`src/rtl/wrapper_pkg.sv`:
```
// rtl/wrapper_pkg.sv - shared constants, state encodings and helpers for the accelerator wrappers
//
// Purpose: common definitions used by the input and output wrappers.
// Contents:
//   state_t  - 2-bit handshake FSM encodings (IDLE, SEND, HOLD)
//   BYTE_W   - width of one serialised byte
//   clog2    - ceiling log2 for sizing counters
package wrapper_pkg;

  typedef enum logic [1:0] {
    IDLE = 2'b00,
    SEND = 2'b01,
    HOLD = 2'b10
  } state_t;

  localparam int BYTE_W = 8;

  function automatic int clog2(input int n);
    int r;
    r = 0;
    for (int v = n - 1; v > 0; v = v >> 1) begin
      r = r + 1;
    end
    return r;
  endfunction

endpackage

```
`src/rtl/out_shift_reg.sv`:
```
// rtl/out_shift_reg.sv - parallel-load register that shifts right one byte at a time
//
// Purpose: holds the captured result and presents its lowest byte.
// Ports:
//   clk, rst  - clock and asynchronous active-high reset (clears to 0)
//   load      - load din into the register
//   shift     - shift the register right by one byte (zero fill)
//   din       - parallel load data, WIDTH bits
//   low       - registered lowest byte of the register
module out_shift_reg
  import wrapper_pkg::*;
#(
  parameter int WIDTH = 16
) (
  input  logic             clk,
  input  logic             rst,
  input  logic             load,
  input  logic             shift,
  input  logic [WIDTH-1:0] din,
  output logic [7:0]       low
);

  logic [WIDTH-1:0] sh;

  // load wins over shift; the FSM never asserts both in the same cycle
  always_ff @(posedge clk or posedge rst) begin
    if (rst) begin
      sh <= '0;
    end else if (load) begin
      sh <= din;
    end else if (shift) begin
      sh <= sh >> BYTE_W;
    end
  end

  assign low = sh[7:0];

endmodule

```
`src/rtl/wrapper_output.sv`:
```
// rtl/wrapper_output.sv - captures the accelerator result and serialises it byte-wise
//
// Purpose: on the rising edge of ready, latch result and send it low byte first
// over an 8-bit bus using a four-phase ordy/oac handshake.
// Ports:
//   clk, rst  - clock and asynchronous active-high reset
//   ready     - accelerator done; its 0->1 edge marks a valid result
//   result    - accelerator result, RESULT_W bits
//   oac       - consumer acknowledge for the byte on obus
//   obus      - current output byte (registered)
//   ordy      - obus holds a valid byte
//   obe       - output buffer empty, a new result can be accepted
//   ovf       - sticky overrun: a result arrived while busy and was dropped
module wrapper_output
  import wrapper_pkg::*;
#(
  parameter int RESULT_W = 16
) (
  input  logic                clk,
  input  logic                rst,
  input  logic                ready,
  input  logic [RESULT_W-1:0] result,
  input  logic                oac,
  output logic [7:0]          obus,
  output logic                ordy,
  output logic                obe,
  output logic                ovf
);

  localparam int NBYTES = RESULT_W / BYTE_W;
  localparam int IDX_W  = (clog2(NBYTES) < 1) ? 1 : clog2(NBYTES);
  localparam logic [IDX_W-1:0] LAST_IDX = IDX_W'(NBYTES - 1);

  state_t           state_q;
  state_t           state_d;
  logic             ready_q;
  logic             cap;
  logic             load;
  logic             shift;
  logic [IDX_W-1:0] idx_q;

  // ready_q resets high so a ready already asserted out of reset is not a capture
  always_ff @(posedge clk or posedge rst) begin
    if (rst) begin
      ready_q <= 1'b1;
    end else begin
      ready_q <= ready;
    end
  end

  assign cap = ready & ~ready_q;

  always_ff @(posedge clk or posedge rst) begin
    if (rst) begin
      state_q <= IDLE;
    end else begin
      state_q <= state_d;
    end
  end

  always_comb begin
    state_d = state_q;
    load    = 1'b0;
    shift   = 1'b0;
    case (state_q)
      IDLE: begin
        if (cap) begin
          load    = 1'b1;
          state_d = SEND;
        end
      end
      SEND: begin
        // oac already high on entry counts as the acknowledge
        if (oac) begin
          state_d = HOLD;
        end
      end
      HOLD: begin
        if (!oac) begin
          if (idx_q == LAST_IDX) begin
            state_d = IDLE;
          end else begin
            shift   = 1'b1;
            state_d = SEND;
          end
        end
      end
      default: begin
        state_d = IDLE;
      end
    endcase
  end

  always_ff @(posedge clk or posedge rst) begin
    if (rst) begin
      idx_q <= '0;
    end else if (load) begin
      idx_q <= '0;
    end else if (shift) begin
      idx_q <= idx_q + IDX_W'(1);
    end
  end

  // a capture while busy is dropped; only the flag records it
  always_ff @(posedge clk or posedge rst) begin
    if (rst) begin
      ovf <= 1'b0;
    end else if (cap && (state_q != IDLE)) begin
      ovf <= 1'b1;
    end
  end

  out_shift_reg #(
    .WIDTH(RESULT_W)
  ) u_shift (
    .clk   (clk),
    .rst   (rst),
    .load  (load),
    .shift (shift),
    .din   (result),
    .low   (obus)
  );

  // Moore decode straight from the state register
  assign ordy = (state_q == SEND);
  assign obe  = (state_q == IDLE);

endmodule
```
`config.mk`:
```
export PLATFORM = asap7
export DESIGN_NAME = wrapper_output
export DESIGN_NICKNAME = d
export VERILOG_FILES = /design/src/rtl/wrapper_pkg.sv /design/src/rtl/out_shift_reg.sv /design/src/rtl/wrapper_output.sv
export SDC_FILE = /design/constraint.sdc
export NUM_CORES = 1
export LEC_CHECK = 0
export ABC_AREA = 1
export BUFFER_PORTS_ARGS = -buffer_cell BUFx4_ASAP7_75t_R
export CAP_MARGIN = 20
export CORE_UTILIZATION = 40
export CORNER = TC
export DETAILED_ROUTE_END_ITERATION = 10
export SETUP_SLACK_MARGIN = 20.0
export SYNTH_ARGS = -nofsm -noshare
export SYNTH_HDL_FRONTEND = slang
export SYNTH_HIERARCHICAL = 1
export SYNTH_MINIMUM_KEEP_SIZE = 0
export SYNTH_SLANG_ARGS = --single-unit
```
`constraint.sdc`:
```
# times in ps, capacitances in fF
create_clock -name clk -period 310 [get_ports clk]
set_input_delay 15.5 -clock clk [delete_from_list [all_inputs] [get_ports clk]]
set_output_delay 15.5 -clock clk [all_outputs]
set_load 2 [all_outputs]
```
==> results of run 1 <==
-- state kept, by name, summed over array words and instances, names as in the netlist --
signal	flops
u_shift/sh	16
ovf	1
ready_q	1
state_q	2
idx_q	1
-- per-stage QoR --
step | cells | utilization, %
finish | 230 | 53.72
global route | 230 | 53.72
CTS | 230 | 53.72
detailed placement | 213 | 50.82
global placement | 213 | 50.82
floorplan | 146 | -
-- cells in the final DEF (no fill, tap or decap), types with 2 or more instances in the layout --
cell type    netlist  routed
BUFx4              0      30
INVx1             24      24
DFFASRHQNx1       21      21
TIEHIx1            2      21
BUFx2              9      17
NOR2x1            10      10
AND2x2            10      10
NAND2x1            8       8
OAI22x1            8       8
OR3x1              8       8
OAI21x1            8       8
NAND2x2            4       4
INVx2              2       2
NAND3x1            2       2
BUFx3              2       2
-- per-layer routing --
layer / part of all wire (%) / wire length, um / up-vias
M1: - / - / 463
M2: 42 / 115 / 574
M3: 44 / 118 / 44
M4: 6.6 / 18 / 20
M5: 6.3 / 17 / 0
M6: 0 / 0 / 0
M7: 0 / 0 / -
-- worst register-to-register path: cells and delay by family (launching register included) --
family	cells	stage delay (ps)
AND/OR/NAND/NOR	4	110
flip-flops	1	85
buffers and inverters	2	58
-- final cells by class --
type                       count  area, um^2  area share [%]
inverter                      28       1.443           6.294
timing repair buffer          45       4.184           18.25
tie                           21      0.9185           4.005
sequential                    21       7.961           34.71
clock buffer                   4      0.2916           1.271
multi-input combinational     63       6.736           29.37
tap                           48       1.400           6.103
-- final timing paths --
path	endpoint	slack, ps	cells after the start
worst max-delay path	u_shift/sh[6]	41	6
worst max register to register	u_shift/sh[6]	41	6
worst min register to register	u_shift/sh[12]	55	1
max in group asynchronous	ready_q	262	4
worst min-delay path	u_shift/sh[12]	4	4
min in group asynchronous	ovf	11	4
-- logic make-up (layout without fill, tap and decap cells) --
logic type             count (synthesis)  count (layout)  synth area share [%]
AOI/OAI and AO/OA                     18              18                 13.10
buffers and inverters                 41              77                 15.92
DFF                                   21              21                 45.27
other                                  2              21                0.4975
and+or+nand+nor                       45              45                 25.21
-- power by group --
group	leakage (nW)	internal [mW]	switching, mW
registers	3.50	0.121	0.0290
clock network	0.273	0.0132	0.0242
logic	12.0	0.0886	0.0938
==> reports/summary.txt, run 1 <==
status: complete, no violations
count of input and output buffers: 30
CTS Hold Bufs: 13
worst-case clock buffer depth: 2
die width: 8.630 um
Setup crit start kind: register
DR vias: 1101
max frequency: 3.713 GHz
largest net degree at the start of global routing: 26
post-synth top area cell: DFFASRHQNx1
final RePlAce weighted congestion: 0.4813
IO Pins: 31
Die Y: 8.630 um
most frequent cell after synthesis: INVx1
Synth top area share: 45.27%
Final WS setup: 40.65 ps
All-Layer GR Usage: 4.840%
Core Region: 42.69 um^2
Leak: 15.81 nW
Top FF cell, synth: DFFASRHQNx1
ANT cells: 0
GR Util M4: 1.960%
Synth Register Bits: 21
Clock transition at path regs: 36 ps
crit path DAT: 300 ps
die area: 74.48 um^2
Syn. warnings: 33
CP startpoint: state_q[0]
Worst slew margin: 57.97%
Worst Setup End Kind: register
Setup violations, final: 0
Mapped Cells: 127
fillers: 251
Mean Syn Cell Area: 0.1384 um^2
max_cap viols: 0
Area contributors post-synth: DFFASRHQNx1 (45%), OAI22x1 (6.6%), INVx1 (6.0%), OAI21x1 (5.3%), AND2x2 (5.0%)
buffer and inverter count on the worst path: 2
RSZ-0062 raised after global routing: false
number of global-route vias before repair: 1114
VDD IR max: 0.003159 V
final hold vios: 0
Power Density: 16130 nW/um^2
post-DR wirelength/cell: 1.178 um
routed wire length: 271 um
Crit Path Category: register to register
area after detailed placement: 21.70 um^2
post-CTS sizing: 0
Vias/cell: 4.787
M3 usage: 8.473%
Iter 0 DRT Violations: 21
setup TNS: 0 ps
count of cell types in the netlist: 22
Tcrit/Tclk final: 86.89%
Pwr Total: 0.3699 mW
Async SR Flop Fraction: 100.0%
Area Growth Syn to Fin: 30.43%
Worst path top cell family by delay: simple AND/OR/NAND/NOR gates
CTS tree: built
Post-CTS Setup Bufs: 0
clk sinks: 21
Post-Syn Area: 17.58 um^2
fin crit period: 269.4 ps
grt M2 use: 10.92%
post-synthesis sequential area ratio: 45.27%
Detail Route Antenna Nets: 0
initial core utilization: 41.19%
Min-Delay Startpoint: result[12]
worst skew pair latency: 47 ps
reg-to-reg startpoint: state_q[0]
top cells by instance count after synthesis: INVx1 (24), DFFASRHQNx1 (21), AND2x2 (10), NOR2x1 (10), BUFx2 (9)
grt ovf: 0
H-tree depth: 1
pre-CTS setup slack: 41.63 ps
Max Slew Vio Count: 0
hpwl dp: 216.8 um
WP data required: 341 ps
share of layout cells above drive strength 1: 37.91%
DR pass1 iterations: 2
finished layout cell area: 22.93 um^2
Residual DRC: 0
critical path's slowest cell: DFFASRHQNx1
clock skew: 3.798 ps
Slew @ Worst Pin: 134.5 ps
hold crit path type: input pin to register
clock root cell: BUFx2
CP max FO: 25
Nets: 203
Num CTS Buffers: 3
crit-path max cell delay: 85 ps
global routing's busiest layer: M2
Fin Hold WS: 4.116 ps
first-pass GRT wire length: 463 um
num rows: 24
Cell Chain, Critical Path: AND2x4 > NAND2x2 > INVx4 > BUFx3 > OR3x1 > NAND2x1
Power figures use the tool's default switching activity.
==> run 2: changes to the inputs <==
--- a/config.mk
+++ b/config.mk
@@ -11,9 +11,8 @@
 export CORE_UTILIZATION = 40
 export CORNER = TC
 export DETAILED_ROUTE_END_ITERATION = 10
+export PLACE_DENSITY_LB_ADDON = 0.08
 export SETUP_SLACK_MARGIN = 20.0
 export SYNTH_ARGS = -nofsm -noshare
 export SYNTH_HDL_FRONTEND = slang
-export SYNTH_HIERARCHICAL = 1
-export SYNTH_MINIMUM_KEEP_SIZE = 0
 export SYNTH_SLANG_ARGS = --single-unit
==> run 2 against run 1 <==
  * Synthesized area grew 0.42%
  * Worst setup slack better by 9.7 ps
  * Largest power group unchanged
  * Combinational power rose by 14%
  * Largest cell class unchanged
  * Sequential share of layout area decreased by 1.4 points
  * Critical path type unchanged
  * First-iteration DRC count fell by 43%
  * Final cell count grew 1.3%
  * Non-clock buffer count up 6
  * Maximum frequency up 3.7%
  * Via count up 6.7%
  * Clock skew about the same
==> reports/summary.txt, run 2 <==
status: complete, no violations
most common cell after layout, fill and taps aside: BUFx4
final RePlAce weighted congestion: 0.4799 (-0.29%)
Nets: 206 (+1.5%)
CTS tree: built
Max Slew Vio Count: 0 (unchanged)
fin crit period: 259.7 ps (-9.660 ps)
Final WS setup: 50.31 ps (+9.660 ps)
hold crit path type: input pin to register
most frequent cells in the layout: BUFx4 (30), INVx1 (28), BUFx2 (22)
number of global-route vias before repair: 1201 (+7.8%)
max frequency: 3.851 GHz (+3.7%)
grt ovf: 0 (unchanged)
Slew @ Worst Pin: 106.9 ps (-27.62 ps)
Seq pwr share: 38.8% (-1.8 points)
Worst path top cell family by delay: flip-flops
hpwl dp: 249.3 um (+15%)
first-pass GRT wire length: 534 um (+15%)
clock skew: 3.820 ps (+0.02201 ps)
Worst Setup End Kind: register
die area: 74.70 um^2 (+0.30%)
H-tree depth: 1 (unchanged)
max_cap viols: 0 (unchanged)
Num CTS Buffers: 3 (unchanged)
Post-CTS Setup Bufs: 0 (unchanged)
WP data required: 340 ps (about the same)
xor/xnor share of the synthesized area: 0% (unchanged)
post-synthesis simple-gate area fraction: 21.55% (-3.7 points)
final hold vios: 0 (unchanged)
post-synth top area cell: DFFASRHQNx1
Setup violations, final: 0 (unchanged)
Setup crit start kind: register
adder-cell share of the synthesized area: 0% (unchanged)
post-CTS sizing: 0 (unchanged)
count of cell types in the netlist: 21 (-4.5%)
Top FF cell, synth: DFFASRHQNx1
Crit Path Category: register to register
M4 routed WL: 22 um (+22%)
post-synthesis sequential area ratio: 45.09% (-0.19 points)
IO Pins: 31 (unchanged)
setup TNS: 0 ps (unchanged)
CP max FO: 10 (-60%)
Area Growth Syn to Fin: 35.18%
Vias/cell: 5.043 (+5.3%)
max reg flops: 16 (unchanged)
count of input and output buffers: 30 (unchanged)
Net Switching: 0.1644 mW (+12%)
share of layout cells above drive strength 1: 36.76% (-1.2 points)
Synth top area share: 45.09% (-0.19 points)
M3 wire length: 145 um (+23%)
Most flops, register: u_shift.sh
Sw Share: 41.11% (+1.4 points)
initial core utilization: 41.36% (+0.17 points)
post-DR wirelength/cell: 1.339 um (+14%)
pre-CTS setup slack: 52.72 ps (+11.09 ps)
most frequent cell after synthesis: INVx1
DR pass1 iterations: 2 (unchanged)
Area contributors post-synth: DFFASRHQNx1 (45%), NAND3x1 (7.3%), INVx1 (6.9%), OAI22x1 (6.6%), OAI21x1 (6.6%)
ANT cells: 0 (unchanged)
Residual DRC: 0 (unchanged)
All-Layer GR Usage: 5.578% (+0.74 points)
Worst slew margin: 66.60% (+8.6 points)
area after detailed placement: 22.26 um^2 (+2.6%)
Mapped Cells: 121 (-4.7%)
Int Pwr: 0.2355 mW (+5.6%)
Mean Syn Cell Area: 0.1459 um^2 (+5.4%)
Fin Hold WS: 2.995 ps (-1.122 ps)
RSZ-0062 raised after global routing: false
Logic pwr share: 51.8% (+2.5 points)
Cell Chain, Critical Path: AND2x4 > NAND2x2 > BUFx3 > NOR2x2 > OAI21x1
VDD IR max: 0.002557 V (-19%)
Syn. warnings: 1 (-97%)
Tcrit/Tclk final: 83.77% (-3.1 points)
worst skew pair latency: 47 ps (about the same)
Clock transition at path regs: 36 ps (about the same)
largest net degree at the start of global routing: 13 (-50%)
DP Cell Count: 211 (-0.94%)
biggest regs: u_shift.sh x16, state_q x2
Clock Power Share: 9.5% (-0.6 points)
Async SR Flop Fraction: 100.0% (unchanged)
Power Density: 16750 nW/um^2 (+3.9%)
Detail Route Antenna Nets: 0 (unchanged)
die width: 8.643 um (+0.15%)
clock root cell: BUFx2
num rows: 24 (unchanged)
Core Region: 42.69 um^2 (unchanged)
Die Y: 8.643 um (+0.15%)
Iter 0 DRT Violations: 12 (-43%)
Post-Syn Area: 17.66 um^2 (+0.42%)
crit path DAT: 290 ps (-10 ps)
critical path's slowest cell: DFFASRHQNx1
largest family of logic cells by synthesized area: simple AND/OR/NAND/NOR gates
routed wire length: 312 um (+15%)
worst-case clock buffer depth: 2 (unchanged)
clk sinks: 21 (unchanged)
final cell count without fillers: 233 (+1.3%)
crit-path max cell delay: 95 ps (+9 ps)
Leak: 15.50 nW (-1.9%)
WL M2: 127 um (+10%)
Compound-Gate Fraction of Synth Area: 20.15% (+7.0 points)
finished layout cell area: 23.87 um^2 (+4.1%)
Synth Register Bits: 21 (unchanged)
DR vias: 1175 (+6.7%)
top cells by instance count after synthesis: INVx1 (28), DFFASRHQNx1 (21), OAI21x1 (10)
buffer and inverter count on the worst path: 1 (-1)
==> run 2: cell count changes in the layout (fill, tap and decap cells not counted), moves of 5 or more <==
cell     delta
BUFx2       +5
OR3x1       -8
AOI21x1     +7
NAND2x1     -6
AND2x2      -9
NAND3x1     +6
==> run 2: worst paths after layout <==
kind / end / cells past startpoint / slack [ps] / startpoint
hold reg to reg: u_shift.sh[11] / 1 / 53 / u_shift.sh[11]
min in group asynchronous: u_shift.sh[12] / 3 / 8 / rst
max in group asynchronous: u_shift.sh[7] / 4 / 224 / rst
setup / recovery: u_shift.sh[4] / 5 / 50 / state_q[0]
hold / removal: state_q[0] / 3 / 3 / oac
setup reg to reg: u_shift.sh[4] / 5 / 50 / state_q[0]
==> run 2: cells by family after synthesis <==
family	after synthesis
other cells	1
compound gates	29
buf+inv	40
flops	21
simple gates	30
==> run 2: area by class of cell <==
class	count	area, um^2
fill	232	18.82
timing repair buffer	51	4.636
clock buffer	4	0.2916
sequential	21	7.961
tie	21	0.9185
multi-input combinational	59	7.363
tap	48	1.400
inverter	29	1.298
==> run 2: layer usage <==
layer,global-route usage (%),share of wire (%)
M4,1.851,7.1
M7,0,0
M2,12.33,41
M6,0,0
M5,2.623,5.4
M3,10.53,46
==> run 2: power by group through the flow <==
stage	logic, mW	registers [mW]	clock network, mW
after detailed placement	0.205	0.159	0
after global placement	0.204	0.158	0
after global routing	0.217	0.157	0.0407
final	0.207	0.155	0.0378
after floorplan	0.176	0.152	0
after CTS	0.210	0.156	0.0387
==> run 2: worst register-to-register path: cells and delay by family, from the launching register on <==
family | cells | stage delay [ps]
flip-flops | 1 | 95
AO/OA/AOI/OAI | 1 | 14
buffers and inverters | 1 | 48
AND/OR/NAND/NOR | 3 | 87
==> run 2: per-stage QoR <==
stage	util, %	power (mW)
3_5_place_dp	52.15	0.3637
3_3_place_gp	52.15	0.3621
5_1_grt	55.91	0.4155
2_1_floorplan	-	0.3280
6_report	55.91	0.3999
4_1_cts	55.91	0.4040
==> run 2: timing repair <==
action	CTS	global route
endpoints found under the setup margin	0	0
hold buffers	18	0
hold endpoints to repair	26	0
==> run 3: changes to the inputs <==
==> constraint.sdc (replaced) <==
# times in ps, capacitances in fF
create_clock -name clk -period 250 [get_ports clk]
set_input_delay 12.5 -clock clk [delete_from_list [all_inputs] [get_ports clk]]
set_output_delay 12.5 -clock clk [all_outputs]
set_load 2 [all_outputs]
==> run 3 against run 2 <==
  * Clock-buffer cell count stayed put
  * Sequential power rose by 21%
  * Flip-flop and latch count did not move
  * Sequential share of layout area fell by 0.97 points
  * Die area stayed put
  * Core utilization grew 1.7 points
==> reports/summary.txt, run 3 (synthesized netlist as in run 2, its figures left out) <==
status: complete, no violations
VDD IR max: 0.003384 V (+32%)
most common cell after layout, fill and taps aside: BUFx4
Iter 0 DRT Violations: 36 (+24)
Net Switching: 0.2064 mW (+26%)
Slew @ Worst Pin: 93.72 ps (-13.15 ps)
crit path DAT: 252 ps (-37 ps)
Core Region: 42.69 um^2 (unchanged)
count of input and output buffers: 30 (unchanged)
CP max FO: 8 (-2)
final cell count without fillers: 241 (+3.4%)
initial core utilization: 41.36% (unchanged)
Die Y: 8.643 um (unchanged)
Seq pwr share: 36.8% (-2.0 points)
crit path to: u_shift.sh[4]
max_cap viols: 0 (unchanged)
worst-case clock buffer depth: 2 (unchanged)
clk sinks: 21 (unchanged)
H-tree depth: 1 (unchanged)
share of layout cells above drive strength 1: 39.90% (+3.1 points)
Pwr Total: 0.5085 mW (+27%)
reg-to-reg startpoint: state_q[0]
number of global-route vias before repair: 1226 (+2.1%)
first-pass GRT wire length: 530 um (-0.75%)
Residual DRC: 0 (unchanged)
num rows: 24 (unchanged)
DR vias: 1202 (+2.3%)
Setup violations, final: 0 (unchanged)
die area: 74.70 um^2 (unchanged)
Clock transition at path regs: 38 ps (about the same)
All-Layer GR Usage: 5.467% (-0.11 points)
max frequency: 4.488 GHz (+17%)
Power Density: 20690 nW/um^2 (+23%)
RSZ-0062 raised after global routing: false
Int Pwr: 0.3021 mW (+28%)
Crit Reg-Reg Endpoint: u_shift.sh[4]
ANT cells: 0 (unchanged)
post-layout util: 57.58% (+1.7 points)
most frequent cells in the layout: BUFx4 (30), INVx1 (28), BUFx2 (25)
Sw Share: 40.59% (-0.52 points)
Worst slew margin: 70.71% (+4.1 points)
DP Cell Count: 215 (+1.9%)
worst skew pair latency: 47 ps (about the same)
grt ovf: 0 (unchanged)
WP data required: 280 ps (-60 ps)
Area Growth Syn to Fin: 39.23%
Most flops, register: u_shift.sh
Vias/cell: 4.988 (-1.1%)
Reg2Reg Depth: 5 (unchanged)
clock skew: 4.772 ps (+0.9521 ps)
final RePlAce weighted congestion: 0.4841 (+0.88%)
Fin Hold WS: 2.161 ps (-0.8331 ps)
Detail Route Antenna Nets: 0 (unchanged)
hold crit path type: input pin to register
CTS tree: built
max reg flops: 16 (unchanged)
setup TNS: 0 ps (unchanged)
Leak: 16.49 nW (+6.4%)
Nets: 214 (+3.9%)
DR pass1 iterations: 3 (+1)
IO Pins: 31 (unchanged)
Max Slew Vio Count: 0 (unchanged)
Tcrit/Tclk final: 89.12% (+5.3 points)
final hold vios: 0 (unchanged)
Num CTS Buffers: 3 (unchanged)
clock root cell: BUFx2
hpwl dp: 243.6 um (-2.3%)
Worst Setup End Kind: register
Clock Power Share: 9.2% (-0.3 points)
fin crit period: 222.8 ps (-36.89 ps)
Setup crit start kind: register
post-DR wirelength/cell: 1.261 um (-5.8%)
largest net degree at the start of global routing: 13 (unchanged)
biggest regs: u_shift.sh x16, state_q x2
CP startpoint: state_q[0]
reg2reg setup slack: 27 ps (-23 ps)
routed wire length: 304 um (-2.6%)
Crit Path Category: register to register
Logic pwr share: 54.0% (+2.2 points)
die width: 8.643 um (unchanged)
==> run 3: critical path: stages (launching register included) <==
cell         delay, ps
DFFASRHQNx1         80
AND2x4              34
NAND2x2             20
BUFx3               39
NOR2x2              16
OAI21x1             13
==> run 3: final cells by class <==
type / instances / area (um^2)
inverters: 29 / 1.298
multi-input cells: 59 / 7.421
repair buffers: 59 / 5.293
clock buffers: 4 / 0.2916
well taps: 48 / 1.400
flip-flops and latches: 21 / 7.961
tie cells: 21 / 0.9185
fillers: 252 / 18.11
==> run 3: how the worst min path moves through the flow <==
stage	slack [ps]	to	cells past startpoint	startpoint
2_1_floorplan	2	ready_q	0	ready
3_3_place_gp	27	ready_q	1	ready
3_5_place_dp	27	ready_q	1	ready
4_1_cts	0.9	u_shift.sh[8]	4	result[8]
5_1_grt	0.5	u_shift.sh[12]	4	result[12]
6_report	2	ready_q	3	ready
==> run 3: metal layers <==
layer	track usage [%]	routed length (um)	vias up
M1	-	-	490
M2	12.94	128	651
M3	9.857	139	43
M4	1.524	19	18
M5	2.566	17	0
M6	0	0	0
M7	0	0	-
==> run 3: repair_timing <==
item | CTS | global route
hold endpoints to repair | 25 | 2
hold buffers | 19 | 2
gates resized for setup | 0 | 1
setup buffers | 0 | 1
endpoints found under the setup margin | 0 | 6
==> run 3: power by group through the flow <==
stage | clock network, mW | registers [mW] | logic (mW)
after floorplan | 0 | 0.188 | 0.219
after global placement | 0 | 0.192 | 0.265
after detailed placement | 0 | 0.192 | 0.266
after CTS | 0.0477 | 0.188 | 0.272
after global routing | 0.0501 | 0.190 | 0.289
final | 0.0467 | 0.187 | 0.274
==> run 3: metrics by stage <==
| step | setup WS (ps) | cell area (um^2) |
|---|---|---|
| after global routing | 20.69 | 24.58 |
| after detailed placement | 26.45 | 22.61 |
| after floorplan | 20.27 | 18.53 |
| final | 27.20 | 24.58 |
| after CTS | 22.96 | 24.29 |
| after global placement | 30.82 | 22.61 |
